**src/rtl/sync_down_timer_if.sv**
```systemverilog
// Handshake/bus bundle for sync_down_timer.
//   master : drives start/abort/en/auto_reload/load_val, observes q/tc/busy/done
//   slave  : the timer itself
interface sync_down_timer_if #(
  parameter int unsigned WIDTH = 4
) ();
  logic             start;
  logic             abort;
  logic             en;
  logic             auto_reload;
  logic [WIDTH-1:0] load_val;
  logic [WIDTH-1:0] q;
  logic             tc;
  logic             busy;
  logic             done;

  modport master (
    output start, abort, en, auto_reload, load_val,
    input  q, tc, busy, done
  );

  modport slave (
    input  start, abort, en, auto_reload, load_val,
    output q, tc, busy, done
  );
endinterface

```
**src/rtl/sync_down_timer.sv**
```systemverilog
// Loadable synchronous down-counter / timer with one-shot and auto-reload modes.
// Ports:
//   clk    : single rising-edge clock
//   reset  : asynchronous active-high reset
//   bus    : slave side of sync_down_timer_if
//            start/abort/en/auto_reload/load_val in; q/tc/busy/done out (all registered)
// Edge priority: reset > abort > start > count.
module sync_down_timer #(
  parameter int unsigned WIDTH = 4
) (
  input logic              clk,
  input logic              reset,
  sync_down_timer_if.slave bus
);

  typedef enum logic [1:0] {StIdle, StRun, StDone} state_e;

  state_e           state_q, state_d;
  logic [WIDTH-1:0] q_q, q_d;
  logic [WIDTH-1:0] reload_q, reload_d;
  logic             tc_q, tc_d;

  // State register
  always_ff @(posedge clk or posedge reset) begin
    if (reset) begin
      state_q  <= StIdle;
      q_q      <= '0;
      reload_q <= '0;
      tc_q     <= 1'b0;
    end else begin
      state_q  <= state_d;
      q_q      <= q_d;
      reload_q <= reload_d;
      tc_q     <= tc_d;
    end
  end

  // Next-state logic
  always_comb begin
    state_d  = state_q;
    q_d      = q_q;
    reload_d = reload_q;
    tc_d     = 1'b0;
    if (bus.abort) begin
      state_d = StIdle;
      q_d     = '0;
    end else if (bus.start) begin
      q_d      = bus.load_val;
      reload_d = bus.load_val;
      if (bus.load_val == '0) begin
        // Zero load expires immediately, regardless of auto_reload.
        tc_d    = 1'b1;
        state_d = StDone;
      end else begin
        state_d = StRun;
      end
    end else if (state_q == StRun && bus.en) begin
      // q is never 0 while running, so q<=1 is the expiry cycle.
      if (q_q > WIDTH'(1)) begin
        q_d = q_q - WIDTH'(1);
      end else begin
        tc_d = 1'b1;
        if (bus.auto_reload) begin
          q_d = reload_q;
        end else begin
          q_d     = '0;
          state_d = StDone;
        end
      end
    end
  end

  // Output decode
  always_comb begin
    bus.q    = q_q;
    bus.tc   = tc_q;
    bus.busy = 1'b0;
    bus.done = 1'b0;
    unique case (state_q)
      StRun:   bus.busy = 1'b1;
      StDone:  bus.done = 1'b1;
      default: ;
    endcase
  end

endmodule

```
**src/flat_wrapper.sv**
```systemverilog
// flat-port wrapper written by rule: the top's interface ports become plain ports
module sync_down_timer_flat 
#(
  parameter int unsigned WIDTH = 4
)
  (clk, reset, bus_start, bus_abort, bus_en, bus_auto_reload, bus_load_val, bus_q, bus_tc, bus_busy, bus_done);
  sync_down_timer_if #(.WIDTH(WIDTH)) bus_i ();
  input logic clk;
  input logic reset;
  input wire logic [$bits(bus_i.start)-1:0] bus_start;
  input wire logic [$bits(bus_i.abort)-1:0] bus_abort;
  input wire logic [$bits(bus_i.en)-1:0] bus_en;
  input wire logic [$bits(bus_i.auto_reload)-1:0] bus_auto_reload;
  input wire logic [$bits(bus_i.load_val)-1:0] bus_load_val;
  output wire logic [$bits(bus_i.q)-1:0] bus_q;
  output wire logic [$bits(bus_i.tc)-1:0] bus_tc;
  output wire logic [$bits(bus_i.busy)-1:0] bus_busy;
  output wire logic [$bits(bus_i.done)-1:0] bus_done;
  assign bus_i.start = bus_start;
  assign bus_i.abort = bus_abort;
  assign bus_i.en = bus_en;
  assign bus_i.auto_reload = bus_auto_reload;
  assign bus_i.load_val = bus_load_val;
  assign bus_q = bus_i.q;
  assign bus_tc = bus_i.tc;
  assign bus_busy = bus_i.busy;
  assign bus_done = bus_i.done;
  sync_down_timer #(.WIDTH(WIDTH)) u_core (.clk(clk), .reset(reset), .bus(bus_i));
endmodule
```
**config.mk**
```make
export PLATFORM = asap7
export DESIGN_NAME = sync_down_timer_flat
export DESIGN_NICKNAME = d
export VERILOG_FILES = /design/src/rtl/sync_down_timer_if.sv /design/src/rtl/sync_down_timer.sv /design/src/flat_wrapper.sv
export SDC_FILE = /design/constraint.sdc
export NUM_CORES = 1
export LEC_CHECK = 0
export BUFFER_PORTS_ARGS = -buffer_cell BUFx2_ASAP7_75t_R
export CAP_MARGIN = 20
export CORE_MARGIN = 1
export CORE_UTILIZATION = 40
export CORNER = TC
export CTS_CLUSTER_SIZE = 28
export DETAILED_ROUTE_END_ITERATION = 10
export GPL_TIMING_DRIVEN = 0
export PLACE_DENSITY = 0.68
export SYNTH_ARGS = -nofsm -noshare
export SYNTH_HDL_FRONTEND = slang
export SYNTH_SLANG_ARGS = --single-unit
```
**constraint.sdc**
```tcl
# times in ps, capacitances in fF
create_clock -name clk -period 190 [get_ports clk]
set_clock_uncertainty 15 [all_clocks]
set_input_delay 38 -clock clk [delete_from_list [all_inputs] [get_ports clk]]
set_output_delay 38 -clock clk [all_outputs]
set_load 0.5 [all_outputs]
```
== Word-level counts from Yosys, hierarchy flattened ==
Index checks and enable logic that the tools add are counted.

* Flip-flop bits (word level): 11
* Input bits: 10
* Output and inout bits: 7
* Logic and storage cells: 34

* Add/sub/neg operators: 1
* Order comparisons: 1
* Equal/unequal tests: 4
* Muxes and demuxes: 18
* Bitwise logic cells: 1
* Reduce and logical (&&, ||, !) cells: 5

{| class="wikitable"
|+ Operator list
! operator !! number
|-
| 4-bit 2-to-1 mux || 5
|-
| 2-bit 2-to-1 mux || 6
|-
| 1-bit 2-to-1 mux || 7
|-
| 3-bit inequality test, second input constant || 2
|-
| 4-bit by 1-bit > comparator with 1-bit output, second input constant || 1
|-
| 4-bit logical NOT || 1
|-
| 4-bit by 1-bit subtractor with 4-bit output, second input constant || 1
|-
| 3-bit AND reduction || 1
|-
| 3-bit nonzero test || 1
|-
| 2-bit by 1-bit == test with 1-bit output, second input constant || 1
|-
| 2-bit == test, second input constant || 1
|-
| 2-bit AND reduction || 1
|-
| 1-bit logical AND || 1
|-
| 1-bit inverter || 1
|}

== Logic depth before layout (Yosys ltp) ==
Gate-level depths: netlist (run 1).

* Word-level depth: 5
* Mapped depth: 5
* Gate-level depth less buffers: 4

== Least setup slack after synthesis (run 1) ==
No wires, ideal clock.

* Path type: register to register
* From: register u_core.q_q[2], in the netlist u_core.bus.q[2]
* To: register u_core.q_q[3], in the netlist u_core.bus.q[3]
* Setup time: 21.5 ps
* Data arrival time: 176.3 ps
* Data required time: 153.5 ps
* Path slack: -22.8 ps
* Cell stages (with the launch flop): 5
* Path buffers: 0
* Period minus slack after synthesis: 212.8 ps
* Path through: DFFASRHQNx1 > AND3x1 > AND4x1 > AO21x1 > AO32x1

* Longest elaborated chain between the ends: 5
* Elaborated cells on any way between the ends: 6
* Classes of those cells: add/sub (1); order compare (1); mux (4)

{| class="wikitable"
|+ Ends and longest elaborated chain
! element !! RTL line !! RTL
|-
| start: declaration || sync_down_timer.sv:19 || <nowiki>logic [WIDTH-1:0] q_q, q_d;</nowiki>
|-
| start signal: assignment || sync_down_timer.sv:32 || <nowiki>q_q <= q_d;</nowiki>
|-
| 4-bit by 1-bit subtractor with 4-bit output or 4-bit by 1-bit > comparator with 1-bit output (tied branches) || sync_down_timer.sv:60, sync_down_timer.sv:59 ||
|-
| 4-bit 2-to-1 mux (*) || sync_down_timer.sv:59 || <nowiki>if (q_q > WIDTH'(1)) begin</nowiki>
|-
| 4-bit 2-to-1 mux (*) || sync_down_timer.sv:57 || <nowiki>end else if (state_q == StRun && bus.en) begin</nowiki>
|-
| 4-bit 2-to-1 mux (*) || sync_down_timer.sv:47 || <nowiki>end else if (bus.start) begin</nowiki>
|-
| 4-bit 2-to-1 mux (*) || sync_down_timer.sv:44 || <nowiki>if (bus.abort) begin</nowiki>
|}

Mark *: on every way between the ends. The rest lies on a longest branch, timed or not. The select of a mux whose other input is x is not followed.
A chain may end at the register's enable or synchronous reset.

== Worst setup path in the final report (run 1) ==
Ends and elaborated chain as after synthesis.

==> summary.md, run 1 <==
| Metric | Value |
|---|---|
| Count of unresolved DRC violations after routing | `0` |
| Proportion of register bits with asynchronous set or reset after synthesis | `100%` |
| Port buffer count | `14` |
| Post-route setup TNS | `-254 ps` |
| Multi-input combinational cell area | `5.35 µm²` |
| Clock tree from TritonCTS | `built` |
| CP Capture Type | `flip-flop` |
| Post-Synthesis Cell Area | `10.3 µm²` |
| R2r endpoint | `u_core.bus.q[3]` |
| Arrival time at the worst endpoint | `226 ps` |
| Biggest cell delay along the critical path | `77 ps` |
| Cell Rows | `18` |
| Sequential element share of the synthesized area | `40.5%` |
| Post-layout instance count excluding filler cells | `153` |
| Number of cells after detailed placement | `141` |
| Actual transition at the worst max-transition pin | `95.7 ps` |
| Power, Total | `0.000178 W` |
| Critical path cell sequence | `AND3x4 > AND4x1 > AO21x1 > AO32x1` |
| Pre-Repair DR Iteration Count | `2` |
| Total number of clock tree sinks | `11` |
| Count of maximum capacitance violations | `0` |
| Biggest area contributors in the synthesized netlist | `DFFASRHQNx1 (41%), OA21x2 (7.9%), OR3x1 (5.9%)` |
| Routed via count | `868` |
| Placeable core area | `24.4 µm²` |
| Final setup vio count | `13` |
| Final net count | `128` |
| Origin of the worst setup path | `u_core.bus.q[2]` |
| Count of antenna-violating nets left after detailed routing | `0` |
| Run status | `finished, violations left` |
| Area leader, netlist | `DFFASRHQNx1` |
| H-Tree Depth | `1` |
| Main synth FF type | `DFFASRHQNx1` |
| Unrepaired setup endpoints after global routing | `yes` |
| Total half-perimeter wirelength after legalization and detailed placement | `156 µm` |
| Number of standard cells after synthesis | `81` |
| Worst R2R Path Depth | `4` |
| Wire length per cell after detailed routing | `1.36 µm` |
| Clock buffer count from CTS | `3` |
| Global-route wire length before repair | `362 µm` |
| Peak supply drop | `4160 µV` |
| Min Tclk post-route | `216 ps` |
| Clock slew seen by the registers of the worst setup and hold paths | `22 ps` |
| Maximum achievable frequency | `4640 MHz` |
| Number of warning messages in the yosys log | `1` |
| Worst min-delay path category | `input port to asynchronous set/reset pin` |
| Count of final max-slew check failures | `0` |
| Cell with the largest stage delay on the worst path | `DFFASRHQNx1` |
| Crit Path Class | `flip-flop to flip-flop` |
| Share of final-layout standard cells stronger than drive strength 1 | `46.2%` |
| Number of global-route vias before repair | `867` |
| Mean cell area of the mapped netlist | `0.127 µm²` |
| Vert. Die Dim | `7.07 µm` |
| Number of distinct standard cells referenced by the synthesized netlist | `23` |
| Startpoint type of the worst setup path | `flip-flop` |
| Leakage power | `10.0 nW` |
| Remaining max-slew budget at the tightest pin | `70.1%` |
| Overall overflow remaining after global route | `0` |
| Total of hold buffers inserted after clock tree synthesis | `0` |
| Worst setup endpoint | `u_core.bus.q[3]` |
| Final-layout worst hold slack | `0.00774 ps` |
| R2R Setup Slk | `-26 ps` |
| Iteration-0 DRC count of the detailed router | `50` |
| Clock Latency Late Sink | `41 ps` |
| Data required time of the worst path | `200 ps` |
| Most numerous cell types in the synthesized netlist | `INVx1 (13), DFFASRHQNx1 (11), OA21x2 (8)` |
| Final estimated routing congestion in global placement | `0.466` |
| Maximum fanout count along the critical path | `5` |
| Number of fill cells in the layout | `137` |
| Critical R2R Launch | `u_core.bus.q[2]` |
| Area overhead of the layout relative to synthesis | `37.8%` |
| Yosys reg bits | `11` |
| Deepest clock path buffer count | `2` |
| Total die area | `50.0 µm²` |
| Power per cell area | `12,500 nW/µm²` |
| Number of placed I/O pins | `17` |
| Final WS setup | `-25.6 ps` |
| Endpoints failing hold | `0` |
| Ratio of final minimum period to clock period | `113%` |
| Portion of synthesized cell area occupied by the leading cell type | `40.5%` |
| Overall track demand over capacity in global routing | `5.65%` |
| Pin count of the biggest net entering global routing | `12` |
| Die span in x | `7.07 µm` |
| Vias per std cell | `5.67` |
| Violated checks | `setup timing` |
| Top-count cell post-synth | `INVx1` |
| Cell at the root of the clock tree | `BUFx2` |
| Total Wirelength | `208 µm` |
| Count of antenna diodes in the layout | `0` |
| Area used by sequential logic in the layout | `4.17 µm²` |
| Starting density of the core | `42.2%` |
==> through the flow <==
stage / util, % / area [µm²] / setup slack [ps]
floorplan: - / 10.8 / -21.1
global placement: 52.6 / 12.8 / -31.9
detailed placement: 52.6 / 12.8 / -31.3
CTS: 58.0 / 14.2 / -24.3
global route: 58.1 / 14.2 / -32.1
finish: 58.1 / 14.2 / -25.6
==> metal layers <==
layer  global-route usage, %  wire (µm)
M5                      3.24         12
M4                      2.00         20
M2                      12.3         75
M7                         0          0
M3                      10.4        100
M6                         0          0
==> layout make-up <==
| cell class | instances | area share (%) |
|---|---|---|
| tap | 36 | 7.40 |
| inverter | 16 | 5.65 |
| sequential | 11 | 29.4 |
| tie | 11 | 3.39 |
| buffer | 2 | 1.64 |
| multi-input combinational | 51 | 37.7 |
| clock buffer | 4 | 2.06 |
| timing repair buffer | 22 | 12.7 |
==> cell families after synthesis <==
family	Yosys count	share of synthesized area (%)
buffers and inverters	18	9.49
and+or+nand+nor	29	25.9
DFF	11	40.5
AOI/OAI and AO/OA	22	23.7
other	1	0.425
==> what timing repair did <==
item | in CTS | in global routing
resized for setup | 11 | 2
endpoints found under the setup margin | 13 | 13
setup buffers | 8 | 0
pin swaps | 5 | 11
==> worst min path at each step <==
| stage | start | to | slack (ps) | cells past startpoint |
|---|---|---|---|---|
| floorplan | reset | u_core.bus.q[0] | 25 | 1 |
| global placement | reset | u_core.state_q[1] | 47 | 2 |
| detailed placement | reset | u_core.state_q[1] | 48 | 2 |
| CTS | reset | u_core.reload_q[1] | 1 | 2 |
| global route | reset | u_core.state_q[0] | 2 | 2 |
| finish | reset | u_core.state_q[0] | 0.008 | 2 |
==> placed cells by master (no fill, tap or decap), types with 2 or more instances in the layout <==
| cell | synthesis | final |
|---|---|---|
| AO32x1 | 3 | 3 |
| DFFASRHQNx1 | 11 | 11 |
| NAND2x1 | 5 | 5 |
| BUFx2 | 0 | 12 |
| TIEHIx1 | 1 | 11 |
| AND2x2 | 5 | 5 |
| INVx1 | 13 | 10 |
| AND3x4 | 0 | 2 |
| OA21x2 | 8 | 8 |
| BUFx3 | 1 | 15 |
| AND4x1 | 2 | 2 |
| AO21x1 | 5 | 5 |
| OR3x1 | 7 | 6 |
| OR4x1 | 3 | 3 |
| AND3x1 | 5 | 3 |
| INVx2 | 3 | 5 |
==> worst max-delay path, delay by kind of cell, from the launching register on <==
kind | cells | cell delay (ps)
simple gates | 2 | 68
flops | 1 | 77
compound gates | 2 | 40
==> where the power goes <==
| group | leakage, nW | internal [W] | switching [W] |
|---|---|---|---|
| combinational | 7.85 | 0.0000363 | 0.0000298 |
| sequential | 1.87 | 0.0000609 | 0.00000598 |
| clock | 0.273 | 0.0000213 | 0.0000234 |
==> registers in the layout, indices dropped and copies added, names as in the netlist <==
| name | cells |
|---|---|
| u_core.bus.q | 4 |
| u_core.bus.tc | 1 |
| u_core.state_q | 2 |
| u_core.reload_q | 4 |
No activity file was read; power rests on OpenSTA's default activity.
==> run 2, diff against run 1 <==
--- a/config.mk
+++ b/config.mk
@@ -14,6 +14,7 @@
 export DETAILED_ROUTE_END_ITERATION = 10
 export GPL_TIMING_DRIVEN = 0
 export PLACE_DENSITY = 0.68
+export SKIP_LAST_GASP = 1
 export SYNTH_ARGS = -nofsm -noshare
 export SYNTH_HDL_FRONTEND = slang
 export SYNTH_SLANG_ARGS = --single-unit
==> constraint.sdc (replaced) <==
# times in ps, capacitances in fF
create_clock -name clk -period 190 [get_ports clk]
set_clock_uncertainty 15 [all_clocks]
set_input_delay 9.5 -clock clk [delete_from_list [all_inputs] [get_ports clk]]
set_output_delay 9.5 -clock clk [all_outputs]
set_load 0.5 [all_outputs]
==> run 2 against run 1 <==
The flow still finishes with violations (setup timing). Setup slack improved by 1.9 ps. Critical path depth unchanged. Cell area increased by 4.8%. Register-to-register slack improved by 2 ps. Routed wire length up 1.4%. Non-clock buffer count increased by 12. Clock-buffer cell count unchanged. Maximum frequency up 0.89%. Flip-flop and latch count unchanged. Utilization grew 2.8 points. Final cell count is 7.8% higher. Critical path type unchanged. Critical endpoint unchanged.
==> summary.md, run 2 (synthesized netlist as in run 1, its figures left out) <==
| Metric | Value |
|---|---|
| Run status | `finished, violations left` |
| Violated checks | `setup timing` |
| Count of unresolved DRC violations after routing | `0 (unchanged)` |
| Maximum fanout count along the critical path | `5 (unchanged)` |
| Combinational share of power | `38.1% (+0.9 points)` |
| Die span in x | `7.07 µm (unchanged)` |
| R2R Setup Slk | `-24 ps (+2 ps)` |
| Min Tclk post-route | `214 ps (-1.90 ps)` |
| Pre-Repair DR Iteration Count | `2 (unchanged)` |
| Number of placed I/O pins | `17 (unchanged)` |
| Wire length per cell after detailed routing | `1.28 µm (-5.9%)` |
| Worst min-delay path category | `input port to asynchronous set/reset pin` |
| Total half-perimeter wirelength after legalization and detailed placement | `156 µm (unchanged)` |
| Starting density of the core | `42.2% (unchanged)` |
| Final WS setup | `-23.7 ps (+1.90 ps)` |
| Remaining max-slew budget at the tightest pin | `70.0% (about the same)` |
| Share of final-layout standard cells stronger than drive strength 1 | `50.4% (+4.2 points)` |
| Commonest non-fill, non-tap cells in the layout | `BUFx2 (28), INVx1 (11), BUFx3 (11), DFFASRHQNx1 (11), TIEHIx1 (11)` |
| Leakage power | `10.5 nW (+5.2%)` |
| Placed standard-cell area | `12.8 µm² (unchanged)` |
| Actual transition at the worst max-transition pin | `96.0 ps (+0.221 ps)` |
| Endpoints failing hold | `0 (unchanged)` |
| Placeable core area | `24.4 µm² (unchanged)` |
| Peak supply drop | `4230 µV (+1.7%)` |
| Clock tree from TritonCTS | `built` |
| Largest registers | `u_core.bus.q: 4 flops, u_core.reload_q: 4 flops, u_core.state_q: 2 flops` |
| Area overhead of the layout relative to synthesis | `44.5%` |
| CP Capture Type | `flip-flop` |
| Arrival time at the worst endpoint | `224 ps (-2 ps)` |
| Crit Path Class | `flip-flop to flip-flop` |
| Pint | `0.000121 W (+1.8%)` |
| Worst R2R Path Depth | `4 (unchanged)` |
| Overall overflow remaining after global route | `0 (unchanged)` |
| Cell at the root of the clock tree | `BUFx2` |
| Port buffer count | `14 (unchanged)` |
| Power per cell area | `12,100 nW/µm² (-3.4%)` |
| H-Tree Depth | `1 (unchanged)` |
| Count of maximum capacitance violations | `0 (unchanged)` |
| Post-route cell area | `14.9 µm² (+4.8%)` |
| Clock Latency Late Sink | `40 ps (about the same)` |
| Ratio of final minimum period to clock period | `112% (-1.0 points)` |
| Total net switching power | `0.0000592 W (+0.14%)` |
| Startpoint type of the worst setup path | `flip-flop` |
| Clock buffer count from CTS | `3 (unchanged)` |
| Number of fill cells in the layout | `142 (+3.6%)` |
| Total Wirelength | `211 µm (+1.4%)` |
| Global-route wire length before repair | `367 µm (+1.4%)` |
| Vias per std cell | `5.58 (-1.7%)` |
| Final estimated routing congestion in global placement | `0.466 (unchanged)` |
| Clock network fraction of total power | `24.7% (-0.5 points)` |
| Clock slew seen by the registers of the worst setup and hold paths | `22 ps (about the same)` |
| R2r endpoint | `u_core.bus.q[3]` |
| Cell Rows | `18 (unchanged)` |
| Iteration-0 DRC count of the detailed router | `33 (-34%)` |
| Overall track demand over capacity in global routing | `5.77% (+0.12 points)` |
| Vert. Die Dim | `7.07 µm (unchanged)` |
| Number of global-route vias before repair | `913 (+5.3%)` |
| Routed via count | `920 (+6.0%)` |
| Deepest clock path buffer count | `2 (unchanged)` |
| Pin count of the biggest net entering global routing | `12 (unchanged)` |
| Switching part of the total power | `32.9% (-0.36 points)` |
| Critical R2R Launch | `u_core.bus.q[2]` |
| Sequential share of power | `37.2% (-0.4 points)` |
| Most common cell after layout, fill and taps aside | `BUFx2` |
| Unrepaired setup endpoints after global routing | `yes` |
| Maximum achievable frequency | `4680 MHz (+0.89%)` |
| Count of final max-slew check failures | `0 (unchanged)` |
| Count of antenna diodes in the layout | `0 (unchanged)` |
| Final net count | `140 (+9.4%)` |
| Data required time of the worst path | `200 ps (about the same)` |
| Final setup vio count | `9 (-4)` |
| Total die area | `50.0 µm² (unchanged)` |
| Final-layout worst hold slack | `5.76 ps (+5.75 ps)` |
| Count of antenna-violating nets left after detailed routing | `0 (unchanged)` |
| Total number of clock tree sinks | `11 (unchanged)` |
[run 2: changes by cell type in the layout (fill, tap and decap cells not counted), sizes merged]
cell  change
BUF      +12
[run 2: how the worst max path moves through the flow]
stage                                  from               to  slack [ps]  cells past startpoint
after floorplan             u_core.bus.q[2]  u_core.bus.q[3]         -21                      4
after global placement    u_core.state_q[1]  u_core.bus.q[1]         -32                      4
after detailed placement  u_core.state_q[1]  u_core.bus.q[1]         -31                      4
after CTS                   u_core.bus.q[2]  u_core.bus.q[3]         -24                      4
after global routing        u_core.bus.q[2]  u_core.bus.q[3]         -28                      4
final                       u_core.bus.q[2]  u_core.bus.q[3]         -24                      4
[run 2: per-layer routing]
| metal | wire, µm | GRT usage [%] |
|---|---|---|
| M6 | 0 | 0 |
| M2 | 76 | 11.8 |
| M4 | 17 | 1.67 |
| M7 | 0 | 0 |
| M3 | 106 | 11.7 |
| M5 | 11 | 3.16 |
[run 2: what timing repair did]
| item | CTS | global route |
|---|---|---|
| setup buffers | 4 | 3 |
| pin swaps | 4 | 1 |
| hold endpoints to repair | 19 | 0 |
| endpoints found under the setup margin | 10 | 12 |
| resized for setup | 4 | 3 |
| hold buffers | 13 | 0 |
[run 2: stage by stage]
stage / instances / setup TNS, ps / power (W) / util [%] / setup slack [ps]
finish: 165 / -138 / 0.000180 / 60.9 / -23.7
global route: 165 / -188 / 0.000188 / 60.9 / -28.2
CTS: 162 / -130 / 0.000176 / 59.7 / -23.6
detailed placement: 141 / -128 / 0.000121 / 52.6 / -31.3
global placement: 141 / -132 / 0.000121 / 52.6 / -31.9
floorplan: 91 / -77.1 / 0.000109 / - / -21.1
[run 2: power by group through the flow]
stage | clock, W | combinational [W] | sequential, W
floorplan | 0 | 0.0000409 | 0.0000678
global placement | 0 | 0.0000520 | 0.0000686
detailed placement | 0 | 0.0000523 | 0.0000686
CTS | 0.0000448 | 0.0000640 | 0.0000672
global route | 0.0000482 | 0.0000721 | 0.0000674
finish | 0.0000444 | 0.0000685 | 0.0000669
[run 2: layout make-up]
| class | instances | area, µm² | share of cell area [%] |
|---|---|---|---|
| Multi-Input combinational cell | 51 | 5.25 | 35.3 |
| Sequential cell | 11 | 4.17 | 28.0 |
| Timing Repair Buffer | 34 | 2.62 | 17.6 |
| Tap cell | 36 | 1.05 | 7.06 |
| Inverter | 16 | 0.773 | 5.20 |
| Tie cell | 11 | 0.481 | 3.24 |
| Clock buffer | 4 | 0.292 | 1.96 |
| Buffer | 2 | 0.233 | 1.57 |
[run 2: critical path, cell delays in order (launching register included)]
cell and delay, ps:
DFFASRHQNx1 77, AND3x4 37, AND4x1 29, AO21x1 16, AO32x1 24
==> run 3, diff against run 2 <==
--- a/config.mk
+++ b/config.mk
@@ -14,6 +14,7 @@
 export DETAILED_ROUTE_END_ITERATION = 10
 export GPL_TIMING_DRIVEN = 0
 export PLACE_DENSITY = 0.68
+export SKIP_CTS_REPAIR_TIMING = 1
 export SKIP_LAST_GASP = 1
 export SYNTH_ARGS = -nofsm -noshare
 export SYNTH_HDL_FRONTEND = slang
==> run 3 against run 2 <==
The run still ends with setup timing unresolved. Clock-buffer cell count did not move. Worst hold slack improved by 0.21 ps. Via count rose by 2.6%. Die area did not move. Global-route usage fell by 0.42 points.
==> summary.md, run 3 (synthesized netlist as in run 1, its figures left out) <==
| Metric | Value |
|---|---|
| Run status | `finished, violations left` |
| Violated checks | `setup timing` |
| Iteration-0 DRC count of the detailed router | `19 (-42%)` |
| R2R Setup Slk | `-28 ps (-5 ps)` |
| Crit Path Class | `flip-flop to flip-flop` |
| Overall overflow remaining after global route | `0 (unchanged)` |
| Startpoint type of the worst setup path | `flip-flop` |
| Cell Rows | `18 (unchanged)` |
| Final net count | `141 (+0.71%)` |
| Clock Latency Late Sink | `40 ps (about the same)` |
| Number of cells after detailed placement | `141 (unchanged)` |
| Count of antenna diodes in the layout | `0 (unchanged)` |
| Final core area utilization | `61.9% (+1.0 points)` |
| Pre-Repair DR Iteration Count | `2 (unchanged)` |
| Vias per std cell | `5.69 (+2.0%)` |
| Clock buffer count from CTS | `3 (unchanged)` |
| Commonest non-fill, non-tap cells in the layout | `BUFx2 (29), DFFASRHQNx1 (11), TIEHIx1 (11), INVx1 (10), BUFx3 (10)` |
| Worst R2R Path Depth | `4 (unchanged)` |
| Largest registers | `u_core.bus.q: 4 flops, u_core.reload_q: 4 flops, u_core.state_q: 2 flops` |
| Final setup vio count | `8 (-1)` |
| Data required time of the worst path | `199 ps (about the same)` |
| Placed standard-cell area | `12.8 µm² (unchanged)` |
| Peak supply drop | `4140 µV (-2.1%)` |
| Endpoints failing hold | `0 (unchanged)` |
| Vert. Die Dim | `7.07 µm (unchanged)` |
| Die span in x | `7.07 µm (unchanged)` |
| Leakage power | `10.9 nW (+3.8%)` |
| Number of fill cells in the layout | `142 (unchanged)` |
| Number of global-route vias before repair | `826 (-9.5%)` |
| Actual transition at the worst max-transition pin | `96.1 ps (+0.0948 ps)` |
| Clock tree from TritonCTS | `built` |
| Remaining max-slew budget at the tightest pin | `70.0% (about the same)` |
| Maximum achievable frequency | `4580 MHz (-2.1%)` |
| R2r endpoint | `u_core.bus.q[0]` |
| Ratio of final minimum period to clock period | `115% (+2.4 points)` |
| Maximum fanout count along the critical path | `5 (unchanged)` |
| Placeable core area | `24.4 µm² (unchanged)` |
| Global-route wire length before repair | `339 µm (-7.6%)` |
| Routed via count | `944 (+2.6%)` |
| Power per cell area | `11,900 nW/µm² (-1.9%)` |
| Pin count of the biggest net entering global routing | `12 (unchanged)` |
| Count of antenna-violating nets left after detailed routing | `0 (unchanged)` |
| Critical R2R Launch | `u_core.bus.q[2]` |
| Share of final-layout standard cells stronger than drive strength 1 | `51.5% (+1.2 points)` |
| Final estimated routing congestion in global placement | `0.466 (unchanged)` |
| Total half-perimeter wirelength after legalization and detailed placement | `156 µm (unchanged)` |
| Area overhead of the layout relative to synthesis | `46.9%` |
| CP Capture Type | `flip-flop` |
| Count of final max-slew check failures | `0 (unchanged)` |
| Post-route cell area | `15.1 µm² (+1.7%)` |
| Total number of clock tree sinks | `11 (unchanged)` |
| Worst min-delay path category | `input port to asynchronous set/reset pin` |
| Number of placed I/O pins | `17 (unchanged)` |
| Unrepaired setup endpoints after global routing | `yes` |
| Count of maximum capacitance violations | `0 (unchanged)` |
| Total die area | `50.0 µm² (unchanged)` |
| Post-layout instance count excluding filler cells | `166 (+0.61%)` |
| Overall track demand over capacity in global routing | `5.35% (-0.42 points)` |
| Count of unresolved DRC violations after routing | `0 (unchanged)` |
| Cell at the root of the clock tree | `BUFx2` |
| Port buffer count | `14 (unchanged)` |
| Final WS setup | `-28.3 ps (-4.59 ps)` |
| Min Tclk post-route | `218 ps (+4.59 ps)` |
| Most common cell after layout, fill and taps aside | `BUFx2` |
| Wire length per cell after detailed routing | `1.29 µm (+0.81%)` |
| H-Tree Depth | `1 (unchanged)` |
| Starting density of the core | `42.2% (unchanged)` |
| Total Wirelength | `214 µm (+1.4%)` |
| Clock slew seen by the registers of the worst setup and hold paths | `21 ps (about the same)` |
| Arrival time at the worst endpoint | `227 ps (+4 ps)` |
| Deepest clock path buffer count | `2 (unchanged)` |
[run 3: worst max path at each step]
stage | start | to | slack (ps) | cells after the start
floorplan | u_core.bus.q[2] | u_core.bus.q[3] | -21 | 4
global placement | u_core.state_q[1] | u_core.bus.q[1] | -32 | 4
detailed placement | u_core.state_q[1] | u_core.bus.q[1] | -31 | 4
CTS | u_core.state_q[1] | u_core.bus.q[3] | -31 | 4
global route | u_core.bus.q[2] | u_core.bus.q[0] | -32 | 4
finish | u_core.bus.q[2] | u_core.bus.q[0] | -28 | 4
[run 3: power breakdown]
part	switching, W	internal [W]	total [W]
clock	0.0000230	0.0000213	0.0000444
sequential	0.00000651	0.0000609	0.0000674
combinational	0.0000297	0.0000379	0.0000677
[run 3: cell type report]
type / count / area, µm² / area share, %
Buffer: 2 / 0.233 / 1.54
Clock buffer: 4 / 0.292 / 1.93
Inverter: 16 / 0.787 / 5.21
Multi-Input combinational cell: 51 / 5.35 / 35.4
Sequential cell: 11 / 4.17 / 27.6
Tap cell: 36 / 1.05 / 6.94
Tie cell: 11 / 0.481 / 3.18
Timing Repair Buffer: 35 / 2.76 / 18.2
[run 3: per-layer routing]
metal | GRT usage [%] | vias to the layer above | wire length (µm)
M7 | 0 | - | 0
M6 | 0 | 0 | 0
M5 | 2.99 | 0 | 11
M4 | 2.00 | 16 | 19
M3 | 9.95 | 56 | 108
M2 | 11.5 | 505 | 75
M1 | - | 367 | -
[run 3: metrics by stage]
step | setup WS (ps) | setup TNS, ps | hold slack (ps) | power (W)
after floorplan | -21.1 | -77.1 | -3.90 | 0.000109
after global placement | -31.9 | -132 | 18.3 | 0.000121
after detailed placement | -31.3 | -128 | 19.7 | 0.000121
after CTS | -30.8 | -146 | -27.4 | 0.000165
after global routing | -32.0 | -204 | 4.79 | 0.000187
final | -28.3 | -155 | 5.97 | 0.000179
[run 3: critical path: stages (launching register included)]
cell and delay [ps]:
DFFASRHQNx1 79, AND3x4 44, INVx1 13, AND3x1 25, OA33x2 26
